<file path="config.mk">
export PLATFORM = ihp-sg13g2
export DESIGN_NAME = uart_bus_sequencer
export DESIGN_NICKNAME = d
export VERILOG_FILES = /design/src/rtl/uart_seq_pkg.sv /design/src/rtl/uart_seq_rsp_slot.sv /design/src/rtl/uart_bus_sequencer.sv
export SDC_FILE = /design/constraint.sdc
export NUM_CORES = 1
export LEC_CHECK = 0
export BUFFER_PORTS_ARGS = -buffer_cell sg13g2_buf_2
export CAP_MARGIN = 30
export CORE_ASPECT_RATIO = 0.8
export CORE_MARGIN = 30
export CORE_UTILIZATION = 47
export DETAILED_ROUTE_END_ITERATION = 10
export PLACE_DENSITY = 0.77
export SETUP_SLACK_MARGIN = 0.15
export SYNTH_ARGS = -nofsm -noshare
export SYNTH_HDL_FRONTEND = slang
export SYNTH_SLANG_ARGS = --single-unit
export TNS_END_PERCENT = 5
</file>
<file path="constraint.sdc">
create_clock -name clk -period 1.1 [get_ports clk]
set_input_delay 0.165 -clock clk [delete_from_list [all_inputs] [get_ports clk]]
set_output_delay 0.165 -clock clk [all_outputs]
set_load 0.01 [all_outputs]
</file>
<file path="src/rtl/uart_seq_pkg.sv">
// Shared encodings for the UART bus sequencer: core op codes, sequencer
// FSM states and the baud-rate selector values understood by the core.
package uart_seq_pkg;

  typedef enum logic [1:0] {
    OP_IDLE  = 2'd0,
    OP_WRITE = 2'd1,
    OP_READ  = 2'd2,
    OP_CLEAR = 2'd3
  } seq_op_t;

  typedef enum logic [1:0] {
    ST_IDLE   = 2'd0,
    ST_ISSUE  = 2'd1,
    ST_SETTLE = 2'd2
  } seq_state_t;

  localparam logic [1:0] RATE_DEF    = 2'd0;
  localparam logic [1:0] RATE_9600   = 2'd1;
  localparam logic [1:0] RATE_50000  = 2'd2;
  localparam logic [1:0] RATE_115200 = 2'd3;

endpackage

</file>
<file path="src/rtl/uart_seq_rsp_slot.sv">
// Single-entry response register. A capture always wins over a consume
// in the same cycle, so freshly read data is never dropped.
module uart_seq_rsp_slot (
  input  logic       clk,
  input  logic       nReset,
  input  logic       capture,
  input  logic [7:0] captureData,
  input  logic       rspReady,
  output logic       rspValid,
  output logic [7:0] rspData
);

  always_ff @(posedge clk or negedge nReset) begin
    if (!nReset) begin
      rspValid <= 1'b0;
      rspData  <= 8'h00;
    end else if (capture) begin
      rspValid <= 1'b1;
      rspData  <= captureData;
    end else if (rspValid && rspReady) begin
      rspValid <= 1'b0;
    end
  end

endmodule

</file>
<file path="src/rtl/uart_bus_sequencer.sv">
// Host-side sequencer for the UART core: turns each accepted command into a
// one-cycle op code on control[3:2] followed by a mandatory IDLE cycle.
module uart_bus_sequencer
  import uart_seq_pkg::*;
#(
  parameter int         CNT_W      = 16,
  parameter logic [1:0] RATE_RESET = RATE_DEF
) (
  input  logic             clk,
  input  logic             nReset,
  input  logic             cmd_valid,
  output logic             cmd_ready,
  input  logic [1:0]       cmd_op,
  input  logic [7:0]       cmd_wdata,
  output logic             rsp_valid,
  input  logic             rsp_ready,
  output logic [7:0]       rsp_data,
  input  logic [1:0]       rate_sel,
  output logic [3:0]       control,
  output logic [7:0]       tx_data,
  input  logic [7:0]       rx_data,
  output logic [CNT_W-1:0] wr_count,
  output logic [CNT_W-1:0] rd_count,
  output logic [CNT_W-1:0] clr_count,
  output seq_state_t       dbg_state
);

  // Handshakes: a transfer happens on the rising clk edge where valid and
  // ready are both 1; valid never waits on ready, ready may depend on valid.
  seq_state_t state, stateNext;
  seq_op_t    opReg;
  seq_op_t    cmdOp;
  logic [1:0] ctrlOp;
  logic [1:0] ctrlRate;
  logic       accept;
  logic       issueAccept;
  logic       capture;

  assign cmdOp       = seq_op_t'(cmd_op);
  assign accept      = cmd_valid && cmd_ready;
  assign issueAccept = accept && (cmdOp != OP_IDLE);
  assign capture     = (state == ST_SETTLE) && (opReg == OP_READ);
  assign control     = {ctrlOp, ctrlRate};
  assign dbg_state   = state;

  always_comb begin
    stateNext = state;
    cmd_ready = 1'b0;
    case (state)
      ST_IDLE: begin
        // A read only stalls while the response slot is full and not draining.
        cmd_ready = nReset && !((cmdOp == OP_READ) && rsp_valid && !rsp_ready);
        if (cmd_valid && cmd_ready && (cmdOp != OP_IDLE)) stateNext = ST_ISSUE;
      end
      ST_ISSUE:  stateNext = ST_SETTLE;
      ST_SETTLE: stateNext = ST_IDLE;
      default:   stateNext = ST_IDLE;
    endcase
  end

  always_ff @(posedge clk or negedge nReset) begin
    if (!nReset) begin
      state     <= ST_IDLE;
      opReg     <= OP_IDLE;
      ctrlOp    <= 2'b00;
      ctrlRate  <= RATE_RESET;
      tx_data   <= 8'h00;
      wr_count  <= '0;
      rd_count  <= '0;
      clr_count <= '0;
    end else begin
      state <= stateNext;
      case (state)
        ST_IDLE: begin
          if (issueAccept) begin
            opReg  <= cmdOp;
            ctrlOp <= cmd_op;
            if (cmdOp == OP_WRITE) tx_data <= cmd_wdata;
          end else if (!accept) begin
            ctrlRate <= rate_sel;
          end
        end
        ST_ISSUE: begin
          // The IDLE code must reappear next cycle so the core sees a fresh edge.
          ctrlOp  <= 2'b00;
          tx_data <= 8'h00;
          case (opReg)
            OP_WRITE: wr_count  <= wr_count + CNT_W'(1);
            OP_READ:  rd_count  <= rd_count + CNT_W'(1);
            OP_CLEAR: clr_count <= clr_count + CNT_W'(1);
            default: ;
          endcase
        end
        default: ;
      endcase
    end
  end

  uart_seq_rsp_slot rspSlot (
    .clk         (clk),
    .nReset      (nReset),
    .capture     (capture),
    .captureData (rx_data),
    .rspReady    (rsp_ready),
    .rspValid    (rsp_valid),
    .rspData     (rsp_data)
  );

endmodule

</file>
Word-level counts from Yosys, hierarchy flattened:

Index checks and enable logic that the tools add are counted.

* bitwise gates (word level): 2
* div/mod/pow operators: 0
* shift-type cells: 0
* multiply operators: 0
* order comparisons: 0
* add/sub/neg operators: 3
* equality and inequality tests: 10
* muxes and demuxes: 10
* reductions and logical operators: 22

Operator list (count)
* $add A16 B1 Y16 const B: 3
* $mux W8: 2
* $pmux W8 S2: 1
* $reduce_and A2 Y1: 5
* $logic_and A1 B1 Y1: 9
* $eq A2 B2 Y1 const B: 4
* $pmux W2 S2: 2
* $eq A2 B1 Y1 const B: 3
* $ne A2 B2 Y1 const B: 3
* $reduce_and A3 Y1: 2
* $reduce_bool A2 Y1: 3
* $mux W2: 2
* $mux W1: 3
* $logic_not A1 Y1: 2
* $logic_not A2 Y1: 1
* $not A1 Y1: 2

* memory bits (read-only): 0
* memories kept: 0
* bits in registers: 73
* memory bits (writable): 0
* latch bits: 0
* output and inout bits: 72
* logic and storage cells: 57

Logic depth before layout (Yosys ltp):

Gate-level depths: netlist of the first run.

* depth in word-level cells: 10
* gate-level depth with buffers: 6

Cells and area by module:

From an unflattened synthesis of the first run, not the netlist that was laid out.

* cells, all modules: 262
* area, all modules: 5706.3 um^2

Modules (own cells, without submodules)
* uart_bus_sequencer: area an instance 5056.7 um^2, cells each 242, sequential area each 3135.3 um^2, instances 1
* uart_seq_rsp_slot: area an instance 649.6 um^2, cells each 20, sequential area each 440.9 um^2, instances 1

Worst setup path after synthesis of the first run:

No wires, ideal clock.

* path type: register to register
* start point: reg state[0] (netlist: dbg_state[0])
* end point: reg wr_count[11]
* clock period less this slack: 1.203 ns
* buffers on the path: 1
* required time: 0.977 ns
* slack: -0.103 ns
* stages on the path, launching flop included: 6
* data arrival time: 1.079 ns
* cell sequence: dfrbpq_1 nand3b_1 nor4_2 buf_8 nand4_1 xnor2_1

* longest elaborated chain between the ends: 2

RTL lines
* from (decl): RTL line uart_bus_sequencer.sv:30 `seq_state_t state, stateNext;`
* from (signal assigned): RTL line uart_bus_sequencer.sv:72 `state <= stateNext;`
* $eq A2 B1 Y1: RTL line uart_bus_sequencer.sv:73 `case (state)`
* $reduce_and A2 Y1 (no line)
* to (signal assigned): RTL line uart_bus_sequencer.sv:88 `OP_WRITE: wr_count <= wr_count + CNT_W'(1);`
* to (decl): RTL line uart_bus_sequencer.sv:22 `output logic [CNT_W-1:0] wr_count,`

Every way passes these cells.
A chain may end at the register's enable or synchronous reset.

Worst setup path in the final report of the first run:

* start point: reg state[0] (netlist: dbg_state[0])
* end point: out cmd_ready

* longest elaborated chain between the ends: 2

RTL lines
* $logic_not A2 Y1: RTL line uart_bus_sequencer.sv:49 `case (state)`
* $mux W1: RTL line uart_bus_sequencer.sv:49
* to (decl): RTL line uart_bus_sequencer.sv:12 `output logic cmd_ready,`

Every way passes these cells.

==> results of run 1 <==
metal layers:
layer   vias to the layer above  share of wire [%]  GRT usage [%]
Metal1                     1371                  -              -
Metal2                     1149                 55          13.88
Metal3                       15                 45          9.572
Metal4                        0               0.39              0
Metal5                        -                  0              0
state kept, by name, indices dropped and copies added, names as in the netlist:
signal and count:
rd_count 16, rspSlot.rspData 8, tx_data 8, dbg_state 2, wr_count 16, ctrlRate 2, clr_count 16, rspSlot.rspValid 1
ctrlOp 2, opReg 2
repair_timing:
action,4_1_cts,5_1_grt
endpoints found under the hold margin,4,11
setup endpoints to repair,56,73
resized for setup,8,33
setup buffers,11,5
hold buffers,4,11
pin swaps,6,17
cell families (layout without fill, tap and decap cells):
group	after synthesis	count (layout)	share of synthesized area, %
compound gates	13	13	2.035
mux	11	11	3.444
simple gates	114	114	18.66
xor+xnor	48	48	12.02
buf+inv	12	213	2.129
flops	73	73	61.71
per-stage QoR:
| step | setup WS [ns] | std cells | hold WS [ns] | setup TNS, ns |
|---|---|---|---|---|
| after floorplan | -0.04944 | 271 | 0.2620 | -0.1772 |
| after global placement | 0.03406 | 409 | 0.2716 | 0 |
| after detailed placement | -0.003731 | 409 | 0.2721 | -0.006234 |
| after CTS | 0.03198 | 456 | 0.002645 | 0 |
| after global routing | -0.09397 | 472 | 0.001572 | -0.9893 |
| final | -0.02838 | 472 | 0.02377 | -0.02838 |
worst reg2reg max path, stage by stage (launching register included):
cell and delay [ns]:
dfrbpq_2 0.19, nand3b_1 0.11, buf_2 0.12, nor4_2 0.17, buf_2 0.15, nand4_1 0.14, xnor2_1 0.11
layout make-up:
type | instances | area [sq um]
Multi-Input combinational cell | 186 | 2134
Clock buffer | 25 | 450.0
Fill cell | 575 | 4177
Sequential cell | 73 | 3587
Inverter | 7 | 39.92
Clock inverter | 7 | 38.10
Timing Repair Buffer | 174 | 1745
final timing paths:
kind / cells after the start / end / slack [ns] / start
min in group asynchronous: 2 / rspSlot.rspValid / 0.19 / nReset
worst max-delay path: 5 / cmd_ready / -0.03 / dbg_state[0]
worst min-delay path: 2 / rspSlot.rspData[4] / 0.02 / rx_data[4]
max in group asynchronous: 4 / clr_count[7] / 0.40 / nReset
worst max register to register: 6 / wr_count[11] / 0 / dbg_state[1]
worst min register to register: 1 / clr_count[15] / 0.28 / clr_count[15]
report_power, final:
group	internal [uW]	switching, uW
combinational	488	439
sequential	4090	145
clock	1200	740
placed cells by master (no fill, tap or decap), types with 3 or more instances in the layout:
| master | netlist | layout |
|---|---|---|
| buf_2 | 0 | 107 |
| dfrbpq_1 | 73 | 67 |
| buf_1 | 2 | 49 |
| xnor2_1 | 37 | 37 |
| nand2_1 | 31 | 28 |
| buf_8 | 3 | 24 |
| nand2b_1 | 15 | 15 |
| nand3_1 | 15 | 15 |
| dlygate4sd3_1 | 0 | 15 |
| nand4_1 | 14 | 14 |
| inv_1 | 7 | 13 |
| mux2_1 | 11 | 11 |
| xor2_1 | 11 | 11 |
| a21oi_1 | 10 | 9 |
| and2_1 | 6 | 6 |
| dfrbpq_2 | 0 | 6 |
| and3_1 | 4 | 4 |
| nor3_2 | 2 | 4 |
| nor3_1 | 6 | 4 |
| nor2_1 | 6 | 4 |
| buf_4 | 0 | 4 |
| nor2b_1 | 3 | 3 |
| o21ai_1 | 3 | 3 |
| nand3b_1 | 3 | 3 |
| and4_1 | 3 | 3 |
| nand2_2 | 0 | 3 |
==> results.cfg, run 1 <==
[detailed_routing]
drc = 0
wl_metal2_um = 7075
ant_nets = 0
dr_wl_metal3_um = 5781
routed_wirelength_um = 12910
firstDrtPassIters = 4
vias = 2535
wl_per_cell_um = 27.35
routed_via_density = 5.371
drt_iter0_markers = 122
wl_metal4_um = 50

[sta]
rsz0062_at_grt = yes
skew_ns = 0.005898
drv_fanout = 1
timing.final.crit_share_pct = 102.6
fmax_mhz = 886.2
finalMaxSlewViolations = 0
relSlewSlack_pct = 89.04
tightest_slew_ns = 0.2748
hold_violations = 0
setup_ws_ns = -0.02838
period_needed_ns = 1.128
setup_violations = 1

[final_layout]
syn_to_final_growth_pct = 37.95
final_area_sq_mm = 0.007994
diodes = 0
final_nets = 483
drive_gt1_share_pct = 32.63
final_util_pct = 65.68

[critical_path]
cp-end-kind = output pin
worstPathMaxFanout = 4
arrival_ns = 0.96
cp.buffers_inverters = 3
critPathRequiredTime_ns = 0.94
max_stage_delay_ns = 0.19
path_cells = buf_1 -> buf_8 -> nor2_2 -> and3_1 -> buf_2
cpMaxStageDelayCell = dfrbpq_2
critPathTopFamily = buffers and inverters
start_kind = flip-flop
worstSetupPathType = flip-flop to output pin

[floorplanning]
start_util_pct = 47.61
tap_cells = 0
die_height_um = 159.3
die_area_sq_mm = 0.02934
core-area_sq_mm = 0.01217
placement_rows = 26
dieWidth_um = 184.2
io_pins = 96

[yosys]
synth_cells = 271
yosysTopAreaCellShare_pct = 61.71
synth_common_cells = dfrbpq_1 (73), xnor2_1 (37), nand2_1 (31)
synth.area.top_cells = dfrbpq_1 (62%), xnor2_1 (9.3%), nand2_1 (3.9%)
synth_area_sq_mm = 0.005795
post-synth-top-area-cell = dfrbpq_1
synthMostInstantiatedCell = dfrbpq_1
ys_warn_count = 1
yosys_most_used_dff = dfrbpq_1
ys_ff_latch = 73
yosys.cell_types.count = 25
synth_seq_area_share_pct = 61.71
syn_nets = 295
avgSynthCellArea_sq_um = 21.38

[power]
leakagePower_uw = 0.3247
max-vdd-ir-drop_uv = 10120
finalPower_uw = 7102
power_density_mw_per_mm2 = 888.4

[clock_tree]
cts_tree = done
clk_latency_ns = 0.34
cts.root.buffer_cell = buf_4
cts_buffers = 17
clock_path_buffers = 2
htreeDepth = 4
path_clk_slew_ns = 0.03
cts.sinks = 73

[run_status]
failed_checks = fanout limit, setup timing
status = complete, but fails checks

[grt]
grt_max_degree = 17
antenna_found_initial = 0
first_global_vias = 2669
grt_overflow = 0
grt_pass1_wl_um = 18740
gr-usage-all-layers_pct = 5.759

[place]
hpwl_um = 9851
port_buffers = 95
placed_area_sq_mm = 0.006949
place_congestion = 0.5521

[job]
max-cap-violations = 0

[hold_path]
worstHoldPathType = input pin to flip-flop
No activity file was read; power rests on OpenSTA's default activity.
==> inputs of run 2 (changes only) <==
- CORE_MARGIN: 30 -> not set
- CORE_UTILIZATION: 47 -> 50
- PLACE_DENSITY: 0.77 -> 0.78
- clock period: 1.1 -> 1.4 ns (I/O delays scaled with it)
==> results.cfg, run 2 (synthesis gave the netlist of run 1 again) <==
[sta]
tns_ns = 0
skew_ns = 0.005086
period_needed_ns = 1.206
timing.final.crit_share_pct = 86.11
relSlewSlack_pct = 88.07
rsz0062_at_grt = yes
finalMaxSlewViolations = 0
drv_fanout = 1
setup_ws_ns = 0.1945
tightest_slew_ns = 0.2990
hold_violations = 0
setup_violations = 0
fmax_mhz = 829.5

[detailed_routing]
routed_via_density = 5.742
vias = 2360
drc = 0
ant_nets = 0
drt_iter0_markers = 166
firstDrtPassIters = 4
wl_per_cell_um = 25.41
routed_wirelength_um = 10440

[grt]
grt_max_degree = 17
gr-usage-all-layers_pct = 7.105
grt_pass1_wl_um = 16160
grt_overflow = 0
first_global_vias = 2472
antenna_found_initial = 0

[final_layout]
final_area_sq_mm = 0.007207
drive_gt1_share_pct = 29.68
register_area_sq_mm = 0.003576
final_common_cell = buf_2
largestRegisters = clr_count: 16 flops, rd_count: 16 flops, wr_count: 16 flops
multiInputGateArea_sq_mm = 0.002096
nFillCells = 537
final_nets = 430
diodes = 0
final_cell_mix = buf_2 (100), dfrbpq_1 (73), xnor2_1 (37)
syn_to_final_growth_pct = 24.36

[clock_tree]
path_clk_slew_ns = 0.03
cts.root.buffer_cell = buf_4
cts_tree = done
cts_hold_buffers = 0
cts_buffers = 17
clock_path_buffers = 2
clk_latency_ns = 0.33
htreeDepth = 4
cts.sinks = 73

[run_status]
failed_checks = fanout limit
status = complete, but fails checks

[critical_path]
critPathRequiredTime_ns = 1.61
worstPathMaxFanout = 8
worstSetupPathType = flip-flop to flip-flop
cp-end-kind = flip-flop
arrival_ns = 1.42
start_kind = flip-flop

[place]
port_buffers = 95
hpwl_um = 8161
placed_area_sq_mm = 0.006737
place_congestion = 0.5587
pre_cts_ws_ns = 0.07245

[job]
max-cap-violations = 0

[floorplanning]
core-area_sq_mm = 0.01134
die_height_um = 131.3
placement_rows = 25
start_util_pct = 51.10
dieWidth_um = 155.4
tap_cells = 0
die_area_sq_mm = 0.02040
io_pins = 96

[power]
max-vdd-ir-drop_uv = 19690
finalPower_uw = 5345
power_density_mw_per_mm2 = 741.7
leakagePower_uw = 0.3088

[hold_path]
worstHoldPathType = input pin to flip-flop
run 2: cell count changes in the layout (fill, tap and decap cells not counted), moves of 3 or more:
cell,previous run,this run
dlygate4sd3_1,15,0
buf_8,24,16
dfrbpq_2,6,0
nand2_2,3,0
dfrbpq_1,67,73
buf_1,49,20
nand2_1,28,31
buf_2,107,100
run 2: through the flow:
step	hold slack, ns	utilization [%]	instances
after floorplan	0.2811	-	271
after global placement	0.2689	59.41	383
after detailed placement	0.2756	59.41	383
after CTS	0.03322	63.34	408
after global routing	0.01757	63.55	411
final	0.05145	63.55	411
run 2: critical path, cell delays in order, from the launching register on:
cell and delay (ns):
dfrbpq_1 0.22, nand3b_1 0.11, buf_4 0.10, nor3_2 0.21, buf_2 0.18, nand4_1 0.14, xnor2_1 0.12
run 2: power breakdown:
part           internal, uW  switching, uW
combinational           300            265
clock                   875            543
sequential             3210            149
total                  4390            957
run 2: path summary, 6_finish.rpt:
path | start | endpoint | slack [ns] | cells past startpoint
max | dbg_state[0] | clr_count[8] | 0.19 | 6
min | cmd_wdata[3] | tx_data[3] | 0.05 | 3
max reg2reg | dbg_state[0] | clr_count[8] | 0.19 | 6
min reg2reg | wr_count[15] | wr_count[15] | 0.28 | 1
max in group asynchronous | nReset | wr_count[11] | 0.60 | 4
min in group asynchronous | nReset | dbg_state[1] | 0.10 | 1
run 2: per-layer routing:
layer | routed length [um] | vias up | part of all wire [%] | track usage, %
Metal1 | - | 1256 | - | -
Metal2 | 5430 | 1069 | 52 | 17.23
Metal3 | 4863 | 35 | 47 | 11.74
Metal4 | 150 | 0 | 1.4 | 0
Metal5 | 0 | - | 0 | 0
run 2: area by class of cell:
cell class	count	area share (%)
clock buffer	17	5.438
clock inverter	7	0.5287
inverter	7	0.5287
multi-input combinational	186	29.08
sequential	73	49.62
timing repair buffer	121	14.80
run 2: what timing repair did:
item	CTS	global route
resized for setup	1	0
setup buffers	1	3
hold endpoints to repair	0	0
pin swaps	1	2
endpoints found under the setup margin	9	26
